`config.mk`:
```
export PLATFORM = asap7
export DESIGN_NAME = jtgng_dwnld_router_flat
export DESIGN_NICKNAME = d
export VERILOG_FILES = /design/src/rtl/jtgng_dwnld_router_if.sv /design/src/rtl/jtgng_dwnld_fifo.sv /design/src/rtl/jtgng_dwnld_router.sv /design/src/flat_wrapper.sv
export SDC_FILE = /design/constraint.sdc
export NUM_CORES = 1
export LEC_CHECK = 0
export BUFFER_PORTS_ARGS = -buffer_cell BUFx4_ASAP7_75t_R
export CORE_UTILIZATION = 30
export CORNER = TC
export CTS_CLUSTER_SIZE = 16
export DETAILED_ROUTE_END_ITERATION = 16
export PLACE_DENSITY_LB_ADDON = 0.08
export SLEW_MARGIN = 20
export SYNTH_ARGS = -nofsm -noshare
export SYNTH_HDL_FRONTEND = slang
export SYNTH_SLANG_ARGS = --single-unit
export TNS_END_PERCENT = 5
```
`constraint.sdc`:
```
# times in ps, capacitances in fF
create_clock -name clk -period 340 [get_ports clk]
set_input_delay 102 -clock clk [delete_from_list [all_inputs] [get_ports clk]]
set_output_delay 102 -clock clk [all_outputs]
set_load 2 [all_outputs]
```
`src/rtl/jtgng_dwnld_router_if.sv`:
```
// Download-router bus: ioctl byte stream in, SDRAM program handshake and PROM strobes out.
// The master side is the host/game top-level; the slave side is the router.
interface jtgng_dwnld_router_if #(
  parameter int AW         = 22,
  parameter int PROM_AW    = 8,
  parameter int PROM_COUNT = 10
);
  logic                  downloading;
  logic                  ioctl_wr;
  logic [AW-1:0]         ioctl_addr;
  logic [7:0]            ioctl_data;
  logic [AW-1:0]         prog_addr;
  logic [7:0]            prog_data;
  logic [1:0]            prog_mask;
  logic                  prog_we;
  logic                  prog_ack;
  logic [PROM_COUNT-1:0] prom_we;
  logic [PROM_AW-1:0]    prom_addr;
  logic [3:0]            prom_data;
  logic                  overflow;
  logic                  dwnld_done;

  modport master (
    output downloading, ioctl_wr, ioctl_addr, ioctl_data, prog_ack,
    input  prog_addr, prog_data, prog_mask, prog_we,
           prom_we, prom_addr, prom_data, overflow, dwnld_done
  );

  modport slave (
    input  downloading, ioctl_wr, ioctl_addr, ioctl_data, prog_ack,
    output prog_addr, prog_data, prog_mask, prog_we,
           prom_we, prom_addr, prom_data, overflow, dwnld_done
  );
endinterface

```
`src/rtl/jtgng_dwnld_fifo.sv`:
```
// Small synchronous FIFO for ROM bytes; pointers carry a wrap bit to tell full from empty.
// head/head_vld give the read-side view after this cycle's pop, ignoring this cycle's push.
module jtgng_dwnld_fifo #(
  parameter int AW = 2,
  parameter int DW = 31
) (
  input  logic          clk,
  input  logic          rst,
  input  logic          push,
  input  logic          pop,
  input  logic [DW-1:0] din,
  output logic          full,
  output logic          empty,
  output logic          head_vld,
  output logic [DW-1:0] head
);
  localparam int DEPTH = 2**AW;

  logic [DW-1:0] mem [DEPTH];
  logic [AW:0]   wr_ptr, rd_ptr, rd_nxt;

  assign rd_nxt   = rd_ptr + {{AW{1'b0}}, pop};
  assign empty    = wr_ptr == rd_ptr;
  assign full     = (wr_ptr[AW] != rd_ptr[AW]) && (wr_ptr[AW-1:0] == rd_ptr[AW-1:0]);
  assign head_vld = wr_ptr != rd_nxt;
  assign head     = mem[rd_nxt[AW-1:0]];

  always_ff @(posedge clk)
    if (push) mem[wr_ptr[AW-1:0]] <= din;

  always_ff @(posedge clk or posedge rst)
    if (rst) begin
      wr_ptr <= '0;
      rd_ptr <= '0;
    end else begin
      if (push) wr_ptr <= wr_ptr + {{AW{1'b0}}, 1'b1};
      rd_ptr <= rd_nxt;
    end
endmodule

```
`src/rtl/jtgng_dwnld_router.sv`:
```
// Routes ioctl download bytes: ROM bytes through an elastic FIFO to SDRAM programming,
// PROM bytes to one-hot nibble write strobes, and signals when a download has fully drained.
//
// state | meaning
// IDLE  | no download active, waiting for downloading to rise
// LOAD  | download in progress
// DRAIN | download ended, waiting for the ROM FIFO to empty
module jtgng_dwnld_router #(
  parameter int            AW         = 22,
  parameter logic [AW-1:0] PROM_START = 'h1E000,
  parameter int            PROM_AW    = 8,
  parameter int            PROM_COUNT = 10,
  parameter int            FIFO_AW    = 2
) (
  input logic clk,
  input logic rst,
  jtgng_dwnld_router_if.slave bus
);
  localparam int EW = AW - 1 + 8 + 2;

  typedef enum logic [1:0] { IDLE, LOAD, DRAIN } state_t;

  state_t                state;
  logic                  dl_q, rise, fall;
  logic                  accept, is_rom, push, pop, drop, prom_hit;
  logic                  ff_full, ff_empty, ff_vld;
  logic [EW-1:0]         ff_din, ff_head;
  logic [AW-1:0]         off, idx;
  logic                  prog_we_r, ovf_r, done_r;
  logic [AW-1:0]         prog_addr_r;
  logic [7:0]            prog_data_r;
  logic [1:0]            prog_mask_r;
  logic [PROM_COUNT-1:0] prom_we_r;
  logic [PROM_AW-1:0]    prom_addr_r;
  logic [3:0]            prom_data_r;

  assign accept   = bus.ioctl_wr && bus.downloading;
  assign is_rom   = bus.ioctl_addr < PROM_START;
  assign pop      = prog_we_r && bus.prog_ack;
  assign push     = accept && is_rom && (!ff_full || pop);
  assign drop     = accept && is_rom && ff_full && !pop;
  assign ff_din   = {bus.ioctl_addr[AW-1:1], bus.ioctl_data, bus.ioctl_addr[0] ? 2'b01 : 2'b10};
  assign off      = bus.ioctl_addr - PROM_START;
  assign idx      = off >> PROM_AW;
  assign prom_hit = accept && !is_rom && (idx < AW'(PROM_COUNT));
  assign rise     = bus.downloading && !dl_q;
  assign fall     = !bus.downloading && dl_q;

  jtgng_dwnld_fifo #(.AW(FIFO_AW), .DW(EW)) u_fifo (
    .clk      (clk),
    .rst      (rst),
    .push     (push),
    .pop      (pop),
    .din      (ff_din),
    .full     (ff_full),
    .empty    (ff_empty),
    .head_vld (ff_vld),
    .head     (ff_head)
  );

  // Head registers only reload on a valid entry, so they hold still during a stall.
  always_ff @(posedge clk or posedge rst)
    if (rst) begin
      prog_we_r   <= 1'b0;
      prog_addr_r <= '0;
      prog_data_r <= '0;
      prog_mask_r <= '0;
      prom_we_r   <= '0;
      prom_addr_r <= '0;
      prom_data_r <= '0;
    end else begin
      prog_we_r <= ff_vld;
      if (ff_vld) begin
        prog_addr_r <= {1'b0, ff_head[EW-1:10]};
        prog_data_r <= ff_head[9:2];
        prog_mask_r <= ff_head[1:0];
      end
      prom_we_r <= prom_hit ? ({{(PROM_COUNT-1){1'b0}}, 1'b1} << idx) : '0;
      if (prom_hit) begin
        prom_addr_r <= off[PROM_AW-1:0];
        prom_data_r <= bus.ioctl_data[3:0];
      end
    end

  always_ff @(posedge clk or posedge rst)
    if (rst) begin
      state  <= IDLE;
      dl_q   <= 1'b0;
      ovf_r  <= 1'b0;
      done_r <= 1'b0;
    end else begin
      dl_q   <= bus.downloading;
      done_r <= 1'b0;
      if (rise) ovf_r <= 1'b0;
      if (drop) ovf_r <= 1'b1;
      case (state)
        IDLE:    if (rise) state <= LOAD;
        LOAD:    if (fall) state <= DRAIN;
        DRAIN:   if (rise) state <= LOAD;
                 else if (ff_empty) begin
                   state  <= IDLE;
                   done_r <= 1'b1;
                 end
        default: state <= IDLE;
      endcase
    end

  assign bus.prog_we    = prog_we_r;
  assign bus.prog_addr  = prog_addr_r;
  assign bus.prog_data  = prog_data_r;
  assign bus.prog_mask  = prog_mask_r;
  assign bus.prom_we    = prom_we_r;
  assign bus.prom_addr  = prom_addr_r;
  assign bus.prom_data  = prom_data_r;
  assign bus.overflow   = ovf_r;
  assign bus.dwnld_done = done_r;
endmodule

```
`src/flat_wrapper.sv`:
```
// flat-port wrapper written by rule: the top's interface ports become plain ports
module jtgng_dwnld_router_flat 
#(
  parameter int            AW         = 22,
  parameter logic [AW-1:0] PROM_START = 'h1E000,
  parameter int            PROM_AW    = 8,
  parameter int            PROM_COUNT = 10,
  parameter int            FIFO_AW    = 2
)
  (clk, rst, bus_downloading, bus_ioctl_wr, bus_ioctl_addr, bus_ioctl_data, bus_prog_ack, bus_prog_addr, bus_prog_data, bus_prog_mask, bus_prog_we, bus_prom_we, bus_prom_addr, bus_prom_data, bus_overflow, bus_dwnld_done);
  jtgng_dwnld_router_if #(.AW(AW), .PROM_AW(PROM_AW), .PROM_COUNT(PROM_COUNT)) bus_i ();
  input logic clk;
  input logic rst;
  input wire logic [$bits(bus_i.downloading)-1:0] bus_downloading;
  input wire logic [$bits(bus_i.ioctl_wr)-1:0] bus_ioctl_wr;
  input wire logic [$bits(bus_i.ioctl_addr)-1:0] bus_ioctl_addr;
  input wire logic [$bits(bus_i.ioctl_data)-1:0] bus_ioctl_data;
  input wire logic [$bits(bus_i.prog_ack)-1:0] bus_prog_ack;
  output wire logic [$bits(bus_i.prog_addr)-1:0] bus_prog_addr;
  output wire logic [$bits(bus_i.prog_data)-1:0] bus_prog_data;
  output wire logic [$bits(bus_i.prog_mask)-1:0] bus_prog_mask;
  output wire logic [$bits(bus_i.prog_we)-1:0] bus_prog_we;
  output wire logic [$bits(bus_i.prom_we)-1:0] bus_prom_we;
  output wire logic [$bits(bus_i.prom_addr)-1:0] bus_prom_addr;
  output wire logic [$bits(bus_i.prom_data)-1:0] bus_prom_data;
  output wire logic [$bits(bus_i.overflow)-1:0] bus_overflow;
  output wire logic [$bits(bus_i.dwnld_done)-1:0] bus_dwnld_done;
  assign bus_i.downloading = bus_downloading;
  assign bus_i.ioctl_wr = bus_ioctl_wr;
  assign bus_i.ioctl_addr = bus_ioctl_addr;
  assign bus_i.ioctl_data = bus_ioctl_data;
  assign bus_i.prog_ack = bus_prog_ack;
  assign bus_prog_addr = bus_i.prog_addr;
  assign bus_prog_data = bus_i.prog_data;
  assign bus_prog_mask = bus_i.prog_mask;
  assign bus_prog_we = bus_i.prog_we;
  assign bus_prom_we = bus_i.prom_we;
  assign bus_prom_addr = bus_i.prom_addr;
  assign bus_prom_data = bus_i.prom_data;
  assign bus_overflow = bus_i.overflow;
  assign bus_dwnld_done = bus_i.dwnld_done;
  jtgng_dwnld_router #(.AW(AW), .PROM_START(PROM_START), .PROM_AW(PROM_AW), .PROM_COUNT(PROM_COUNT), .FIFO_AW(FIFO_AW)) u_core (.clk(clk), .rst(rst), .bus(bus_i));
endmodule
```
==> flow_metrics.env, run 1 <==
export IMPL_crit_arrival_ps=227
export IMPL_clock_root_buffer="BUFx8"
export IMPL_die_x_um=23.36
export IMPL_dpl_worst_slack_ps=-28.15
export IMPL_routed_via_density=7.415
export IMPL_cts_max_level=4
export IMPL_p_total_w=0.002619
export IMPL_core_area_um2=449.2
export IMPL_required_ps=238
export IMPL_fin_crit_sh=0.9662
export IMPL_use_m2=0.1996
export IMPL_drv_cap=0
export IMPL_cts_tree="built"
export IMPL_drive_above_1_share=0.3157
export IMPL_critical_path_class="flip-flop to output pin"
export IMPL_setup_slack_ps=11.49
export IMPL_critPathCaptureType="output pin"
export IMPL_grt_max_degree=72
export IMPL_postCtsSetupBuffers=0
export IMPL_area_growth_pct=17.47
export IMPL_gr_total_overflow=0
export IMPL_ys_seq_elements=189
export IMPL_insertion_delay_ps=83
export IMPL_min_path_type="input port to async pin"
export IMPL_synth_area_per_cell_um2=0.1420
export IMPL_grt_m4_usage=0.02295
export IMPL_worst_pin_slew_ps=143.6
export IMPL_vias=9565
export IMPL_gp_congestion=0.5406
export IMPL_clockBufferDepth=2
export IMPL_report_final_slew_viol_count=0
export IMPL_postSynthCellCount=964
export IMPL_routed_wl_um=3705
export IMPL_max_freq_mhz=3044
export IMPL_drt_initial_drc_count=170
export IMPL_ys_flop_type="DFFHQNx1"
export IMPL_insertedDiodeCount=0
export IMPL_grt_util_all_layers=0.08453
export IMPL_yosysSeqAreaShare=0.4442
export IMPL_start_util=0.3047
export IMPL_grt_pass1_vias=8674
export IMPL_hold_viol=0
export IMPL_grt_pass1_wl_um=5415
export IMPL_worstSetupStartpoint="u_core.bus.prog_we"
export IMPL_crit_fanout=6
export IMPL_startpoint_type="flip-flop"
export IMPL_detail_route_antenna_nets=0
export IMPL_reg2reg_slack_ps=17
export IMPL_slew_headroom=0.5511
export IMPL_p_leak_nw=141.3
export IMPL_fin_skew_ps=7.701
export IMPL_rows=78
export IMPL_drt_pass1_iterations=6
export IMPL_ys_warn_count=1
export IMPL_final_nets=1156
export IMPL_wl_per_cell_um=2.872
export IMPL_dieArea_um2=545.6
export IMPL_synth_area_um2=136.9
export IMPL_die_h_um=23.36
export IMPL_status="completed"
export IMPL_synth_distinct_cells=42
export IMPL_cts_resized_gates=0
export IMPL_powerDensity_nw_per_um2=16290
export IMPL_gr_usage_m3=0.1645
export IMPL_cts_hold_buf=0
export IMPL_min_period_ps=328.5
export IMPL_worstReg2RegStart="u_core.u_fifo.rd_ptr[0]"
export IMPL_synthArstFlopShare=0.3439
export IMPL_clkTransAtPathRegs_ps=14
export IMPL_setup_viol=0
export IMPL_drc=0
export IMPL_gr_max_usage_layer="M2"
export IMPL_clock_sinks=189
export IMPL_pin_count=92
export IMPL_hpwl_um=2385
export IMPL_portBuffers=90
export IMPL_vdd_ir_drop_worst_mv=7.589
export IMPL_cts_buffers=17
export IMPL_rsz0062_at_grt="false"
-- cells in the mapped netlist, types with 2 or more instances --
cell type    number  share of area
OA31x2           31          0.050
INVx1           139          0.044
XNOR2x2           5         0.0059
AOI221x1         31          0.046
OA211x2           3         0.0026
AND3x1           28          0.018
BUFx3            13         0.0083
OR4x1            68          0.051
OAI21x1           9         0.0077
DFFASRHQNx1      65           0.18
OA21x2           71          0.053
OR2x2             2         0.0013
DFFHQNx1        124           0.26
AOI21x1          36          0.031
BUFx6f            9         0.0096
AND5x1            2         0.0017
AND2x4            4         0.0043
AO21x1           63          0.040
OR3x1            39          0.025
AO221x1          31          0.033
AO31x2            3         0.0051
AND4x1            8         0.0060
BUFx4f            2         0.0017
NOR2x1           24          0.015
NAND2x1          39          0.025
XOR2x2            2         0.0023
AND2x2           35          0.022
BUFx2            64          0.034
-- cells by family after synthesis --
group                  Yosys count  share of synthesized area
AO/OA/AOI/OAI                  283                     0.2737
XOR/XNOR                         7                   0.008203
buffers and inverters          229                    0.09907
flip-flops                     189                     0.4442
other                            2                  0.0006392
AND/OR/NAND/NOR                254                     0.1742
-- worst max-delay path, stage by stage, from the launching register on --
cell and delay (ps):
DFFASRHQNx1 81, INVx2 29, BUFx4 33
-- final cells by class --
type / count / area, um^2
tap: 156 / 4.549
multi-input combinational: 544 / 62.42
inverter: 141 / 6.226
fill: 2140 / 288.4
clock buffer: 28 / 6.780
clock inverter: 4 / 0.2916
tie: 66 / 2.887
timing repair buffer: 162 / 16.83
sequential: 189 / 60.80
-- registers in the layout, indices dropped and copies added, names as in the netlist --
signal                 count
u_core.u_fifo.mem        124
u_core.bus.prog_addr      21
u_core.bus.prom_we        10
u_core.bus.prog_data       8
u_core.bus.prom_addr       8
u_core.bus.prom_data       4
u_core.u_fifo.rd_ptr       3
u_core.u_fifo.wr_ptr       3
u_core.bus.prog_mask       2
u_core.state               2
u_core.bus.dwnld_done      1
u_core.bus.overflow        1
u_core.bus.prog_we         1
u_core.dl_q                1
-- metrics by stage --
step	utilization	cells	area (um^2)	TNS, ps	hold WS (ps)
floorplan	-	1028	139.7	0	49.49
global route	0.3579	1290	160.8	0	24.53
CTS	0.3579	1290	160.8	0	24.26
global placement	0.3422	1258	153.7	-2116	51.00
finish	0.3579	1290	160.8	0	30.52
detailed placement	0.3422	1258	153.7	-2534	51.38
-- layout by cell type (no fill, tap or decap), drive strengths merged --
cell,instances
AND2,39
AND3,28
AND4,9
AND5,2
AO21,63
AO211,1
AO22,1
AO221,31
AO31,3
AO32,1
AOI21,36
AOI22,1
AOI221,31
BUF,190
DFFASRHQN,65
DFFHQN,124
INV,145
NAND2,40
NOR2,24
NOR3,1
OA21,71
OA211,3
OA22,1
OA31,31
OAI21,9
OR2,2
OR3,39
OR4,69
OR5,1
TIEHI,65
TIELO,1
XNOR2,5
XOR2,2
-- power by group --
group	total [W]	leakage [nW]	internal, W	switching (W)
logic	0.00111	93.0	0.000500	0.000613
clock network	0.000684	10.6	0.000413	0.000270
registers	0.000822	37.6	0.000774	0.0000490
total	0.00262	141	0.00169	0.000932
-- layer usage --
metal | part of all wire | up-vias | wire, um
M5 | 0.029 | 0 | 108
M6 | 0 | 0 | 0
M3 | 0.48 | 444 | 1782
M1 | - | 3603 | -
M4 | 0.066 | 86 | 245
M7 | 0 | - | 0
M2 | 0.42 | 5432 | 1569
-- path summary, 6_finish.rpt --
kind / end / depth (start not counted)
max: bus_prog_we / 2
min: u_core.bus.prom_data[0] / 2
max reg2reg: u_core.bus.prog_addr[5] / 6
min reg2reg: u_core.u_fifo.mem[3][21] / 1
max in group asynchronous: u_core.bus.prog_addr[13] / 3
min in group clk: u_core.u_fifo.mem[3][1] / 2
(Power assumes the default switching activity.)
==> run 2, diff against run 1 <==
==> constraint.sdc (replaced) <==
# times in ps, capacitances in fF
create_clock -name clk -period 420 [get_ports clk]
set_input_delay 0 -clock clk [delete_from_list [all_inputs] [get_ports clk]]
set_output_delay 0 -clock clk [all_outputs]
set_load 2 [all_outputs]
==> flow_metrics.env, run 2 (synthesis gave the netlist of run 1 again) <==
export IMPL_die_h_um=23.36
export IMPL_clockBufferDepth=2
export IMPL_hold_path_startpoint="bus_ioctl_addr[15]"
export IMPL_clock_root_buffer="BUFx8"
export IMPL_min_period_ps=376.1
export IMPL_grt_pass1_wl_um=5556
export IMPL_start_util=0.3047
export IMPL_whs_endpoint="u_core.u_fifo.mem[0][24]"
export IMPL_fin_skew_ps=8.763
export IMPL_drc=0
export IMPL_status="completed"
export IMPL_dieArea_um2=545.6
export IMPL_gp_congestion=0.5359
export IMPL_grt_pass1_vias=9221
export IMPL_cts_max_level=4
export IMPL_final_cell_mix="INVx1, DFFHQNx1, BUFx2, BUFx4, OA21x2"
export IMPL_n_fill_cell=2173
export IMPL_grt_util_all_layers=0.08566
export IMPL_drive_above_1_share=0.3581
export IMPL_vdd_ir_drop_worst_mv=4.683
export IMPL_grt_max_degree=49
export IMPL_powerDensity_nw_per_um2=12740
export IMPL_rows=78
export IMPL_rr_worst_depth=7
export IMPL_pin_count=92
export IMPL_critical_path_class="flip-flop to flip-flop"
export IMPL_largest_reg_flops=124
export IMPL_fin_crit_sh=0.8954
export IMPL_slew_headroom=0.5011
export IMPL_cts_resized_gates=0
export IMPL_cts_buffers=17
export IMPL_insertion_delay_ps=86
export IMPL_drv_cap=0
export IMPL_min_path_type="input port to flip-flop"
export IMPL_reg2reg_slack_ps=44
export IMPL_setup_viol=0
export IMPL_cp_buffers_inverters=2
export IMPL_worst_pin_slew_ps=159.6
export IMPL_die_x_um=23.36
export IMPL_whs_path_depth=5
export IMPL_clkTransAtPathRegs_ps=16
export IMPL_rsz0062_at_grt="false"
export IMPL_worstReg2RegStart="u_core.u_fifo.wr_ptr[1]"
export IMPL_critical_path_cell_chain="XNOR2x2 -> NAND2x1 -> OA211x2 -> BUFx3 -> NAND2x2 -> OA21x2 -> BUFx2"
export IMPL_cts_tree="built"
export IMPL_core_area_um2=449.2
export IMPL_max_freq_mhz=2659
export IMPL_final_nets=1231
export IMPL_path_delay_family="compound AO/OA/AOI/OAI gates"
export IMPL_crit_arrival_ps=444
export IMPL_detail_route_antenna_nets=0
export IMPL_startpoint_type="flip-flop"
export IMPL_multi_input_area_um2=62.42
export IMPL_r2r_end="u_core.u_fifo.mem[0][5]"
export IMPL_drt_pass1_iterations=4
export IMPL_final_common_cell="INVx1"
export IMPL_portBuffers=90
export IMPL_place_area_um2=148.8
export IMPL_tns_ps=0
export IMPL_report_final_slew_viol_count=0
export IMPL_drt_initial_drc_count=240
export IMPL_p_total_w=0.002122
export IMPL_regArea_um2=60.80
export IMPL_p_leak_nw=141.5
export IMPL_routed_wl_um=3801
export IMPL_area_growth_pct=21.68
export IMPL_hpwl_um=2305
export IMPL_critPathCaptureType="flip-flop"
export IMPL_cp_slowest_cell="DFFASRHQNx1"
export IMPL_insertedDiodeCount=0
export IMPL_wl_per_cell_um=2.785
export IMPL_required_ps=488
export IMPL_routed_via_density=7.347
export IMPL_gr_total_overflow=0
export IMPL_vias=10029
export IMPL_clock_sinks=189
export IMPL_final_area_um2=166.5
export IMPL_max_stage_delay_ps=84
export IMPL_crit_fanout=19
export IMPL_hold_viol=0
run 2: changes by cell type in the layout (fill, tap and decap cells not counted), sizes merged:
| cell | before | now |
|---|---|---|
| INV | 145 | 146 |
| CKINVDC | 0 | 9 |
| BUF | 190 | 255 |
run 2: worst max-delay path by stage:
stage,start,end,slack (ps),depth (start not counted)
floorplan,u_core.bus.prog_we,u_core.bus.prog_addr[0],121,7
finish,u_core.u_fifo.wr_ptr[1],u_core.u_fifo.mem[0][5],44,7
global route,u_core.u_fifo.wr_ptr[1],u_core.u_fifo.mem[0][2],34,7
global placement,u_core.u_fifo.rd_ptr[0],u_core.bus.prog_addr[4],65,7
detailed placement,u_core.u_fifo.rd_ptr[0],u_core.bus.prog_addr[4],61,7
CTS,u_core.u_fifo.wr_ptr[1],u_core.u_fifo.mem[0][4],55,7
run 2: what timing repair did:
action                                  4_1_cts  5_1_grt
setup buffers                                 0        0
hold endpoints to repair                    165        0
endpoints found under the setup margin        0        0
hold buffers                                116        0
run 2: metrics by stage:
step | hold slack (ps) | instances | utilization | setup WS, ps
floorplan | -10.38 | 1028 | - | 121.1
global placement | 19.54 | 1217 | 0.3313 | 64.79
detailed placement | 19.59 | 1217 | 0.3313 | 61.39
CTS | 1.437 | 1365 | 0.3707 | 54.93
global route | 0.3398 | 1365 | 0.3707 | 34.47
finish | 3.716 | 1365 | 0.3707 | 43.92
run 2: metal layers:
layer | routed length [um] | GRT usage | vias up | share of wire
M7 | 0 | 0 | - | 0
M6 | 0 | 0 | 0 | 0
M5 | 65 | 0.01562 | 0 | 0.017
M4 | 210 | 0.02216 | 71 | 0.055
M3 | 1874 | 0.1734 | 403 | 0.49
M2 | 1650 | 0.2061 | 5802 | 0.43
M1 | - | - | 3753 | -
run 2: worst register-to-register path, stage by stage (launching register included):
cell and delay [ps]:
DFFASRHQNx1 84, XNOR2x2 42, NAND2x1 17, OA211x2 49, BUFx3 45, NAND2x2 63, OA21x2 45, BUFx2 18
run 2: cell type report:
| class | instances | share of cell area |
|---|---|---|
| multi-input combinational | 544 | 0.3748 |
| sequential | 189 | 0.3651 |
| timing repair buffer | 237 | 0.1226 |
| inverter | 141 | 0.03738 |
| clock buffer | 18 | 0.03449 |
| tap | 156 | 0.02732 |
| clock inverter | 14 | 0.02101 |
| tie | 66 | 0.01733 |
run 2: power by group:
group,switching (W),internal [W]
clock network,0.000262,0.000318
logic,0.000491,0.000384
registers,0.0000412,0.000624
==> run 3, diff against run 2 <==
--- a/config.mk
+++ b/config.mk
@@ -6,11 +6,13 @@
 export NUM_CORES = 1
 export LEC_CHECK = 0
 export BUFFER_PORTS_ARGS = -buffer_cell BUFx4_ASAP7_75t_R
+export CAP_MARGIN = 20
 export CORE_UTILIZATION = 30
 export CORNER = TC
 export CTS_CLUSTER_SIZE = 16
 export DETAILED_ROUTE_END_ITERATION = 16
 export PLACE_DENSITY_LB_ADDON = 0.08
+export RECOVER_POWER = 100
 export SLEW_MARGIN = 20
 export SYNTH_ARGS = -nofsm -noshare
 export SYNTH_HDL_FRONTEND = slang
==> flow_metrics.env, run 3 (synthesis gave the netlist of run 1 again) <==
export IMPL_status="completed"
export IMPL_drive_above_1_share=0.3548
export IMPL_gp_congestion=0.5359
export IMPL_rr_worst_depth=7
export IMPL_core_area_um2=449.2
export IMPL_drv_cap=0
export IMPL_routed_wl_um=3790
export IMPL_final_common_cell="INVx1"
export IMPL_clockBufferDepth=2
export IMPL_grt_pass1_vias=9221
export IMPL_clock_sinks=189
export IMPL_powerDensity_nw_per_um2=12750
export IMPL_clock_root_buffer="BUFx8"
export IMPL_worstReg2RegStart="u_core.u_fifo.wr_ptr[1]"
export IMPL_drt_initial_drc_count=222
export IMPL_die_h_um=23.36
export IMPL_critical_path_endpoint="u_core.u_fifo.mem[0][4]"
export IMPL_place_area_um2=148.8
export IMPL_setup_slack_ps=30.20
export IMPL_critical_path_class="flip-flop to flip-flop"
export IMPL_area_growth_pct=21.35
export IMPL_postCtsSetupBuffers=0
export IMPL_p_leak_nw=140.2
export IMPL_slew_headroom=0.1602
export IMPL_pin_count=92
export IMPL_crit_arrival_ps=458
export IMPL_rows=78
export IMPL_swShare=0.3740
export IMPL_min_path_type="input port to flip-flop"
export IMPL_report_final_slew_viol_count=0
export IMPL_m2_length_um=1635
export IMPL_drc=0
export IMPL_dieArea_um2=545.6
export IMPL_internal_power_w=0.001325
export IMPL_final_nets=1231
export IMPL_critPathCaptureType="flip-flop"
export IMPL_final_area_um2=166.1
export IMPL_hold_viol=0
export IMPL_cts_max_level=4
export IMPL_clkPwrFrac=0.274
export IMPL_pwr_share_seq=0.314
export IMPL_regArea_um2=60.80
export IMPL_wl_m4_um=226
export IMPL_max_freq_mhz=2565
export IMPL_cts_buffers=17
export IMPL_required_ps=488
export IMPL_cts_resized_gates=0
export IMPL_insertion_delay_ps=83
export IMPL_fin_skew_ps=8.553
export IMPL_r2r_end="u_core.u_fifo.mem[0][4]"
export IMPL_worstSetupStartpoint="u_core.u_fifo.wr_ptr[1]"
export IMPL_worst_pin_slew_ps=268.7
export IMPL_cts_tree="built"
export IMPL_vdd_ir_drop_worst_mv=4.673
export IMPL_start_util=0.3047
export IMPL_power_switching_w=0.0007921
export IMPL_vias=9995
export IMPL_fin_crit_sh=0.9281
export IMPL_grt_pass1_wl_um=5556
export IMPL_comb_power_share=0.412
export IMPL_grt_max_degree=49
export IMPL_n_fill_cell=2187
export IMPL_die_x_um=23.36
export IMPL_cts_hold_buf=116
export IMPL_routed_via_density=7.322
export IMPL_detail_route_antenna_nets=0
export IMPL_drt_pass1_iterations=4
export IMPL_startpoint_type="flip-flop"
export IMPL_m3WireLength_um=1862
export IMPL_setup_viol=0
export IMPL_largest_reg_flops=124
export IMPL_clkTransAtPathRegs_ps=16
export IMPL_grt_util_all_layers=0.08566
export IMPL_insertedDiodeCount=0
export IMPL_hpwl_um=2305
export IMPL_tns_ps=0
export IMPL_reg2reg_slack_ps=30
export IMPL_rsz0062_at_grt="false"
export IMPL_gr_total_overflow=0
export IMPL_portBuffers=90
export IMPL_dpl_worst_slack_ps=61.39
export IMPL_wl_per_cell_um=2.777
export IMPL_crit_fanout=19
export IMPL_min_period_ps=389.8
export IMPL_multi_input_area_um2=62.21
export IMPL_final_cell_mix="INVx1, BUFx2, DFFHQNx1, BUFx4, OA21x2"
==> run 3: cell types whose count changed in the layout (fill, tap and decap cells not counted), moves of 2 or more <==
cell	before	now
INVx2	2	0
INVx1	138	140
AND2x2	35	38
BUFx2	116	127
BUFx3	30	20
AND2x4	4	1
==> run 3: layout make-up <==
type,count,area share
multi-input combinational,544,0.3746
sequential,189,0.3661
timing repair buffer,237,0.1216
inverter,141,0.03731
clock buffer,18,0.03459
tap,156,0.02739
clock inverter,14,0.02107
tie,66,0.01738
==> run 3: routing by layer <==
metal / vias up / part of all wire / GRT usage
M1: 3753 / - / -
M2: 5753 / 0.43 / 0.2061
M3: 420 / 0.49 / 0.1734
M4: 69 / 0.060 / 0.02216
M5: 0 / 0.017 / 0.01562
M6: 0 / 0 / 0
M7: - / 0 / 0
==> run 3: power groups by stage <==
stage	clock [W]	sequential, W	combinational, W
floorplan	0	0.000674	0.000699
global placement	0	0.000680	0.000868
detailed placement	0	0.000681	0.000865
CTS	0.000589	0.000666	0.000884
global route	0.000606	0.000669	0.000921
finish	0.000580	0.000665	0.000872
==> run 3: worst min path at each step <==
stage          depth (start not counted)                from                       end
3_5_place_dp                           1     bus_downloading               u_core.dl_q
5_1_grt                                5  bus_ioctl_addr[15]  u_core.u_fifo.mem[0][24]
2_1_floorplan                          0     bus_downloading               u_core.dl_q
4_1_cts                                5   bus_ioctl_data[1]   u_core.u_fifo.mem[2][3]
6_report                               5     bus_downloading               u_core.dl_q
3_3_place_gp                           1     bus_downloading               u_core.dl_q
==> run 3: worst max-delay path, cell delays in order (launching register included) <==
cell and delay (ps):
DFFASRHQNx1 84, XNOR2x2 41, NAND2x1 17, OA211x2 49, BUFx2 52, NAND2x2 63, OA21x2 39, BUFx2 18
==> run 3: through the flow <==
| stage | total power [W] | instances | utilization | hold WS (ps) |
|---|---|---|---|---|
| detailed placement | 0.001546 | 1217 | 0.3313 | 19.59 |
| global route | 0.002196 | 1365 | 0.3697 | 0.3287 |
| floorplan | 0.001373 | 1028 | - | -10.38 |
| global placement | 0.001548 | 1217 | 0.3313 | 19.54 |
| finish | 0.002118 | 1365 | 0.3697 | 4.094 |
| CTS | 0.002140 | 1365 | 0.3707 | 1.437 |
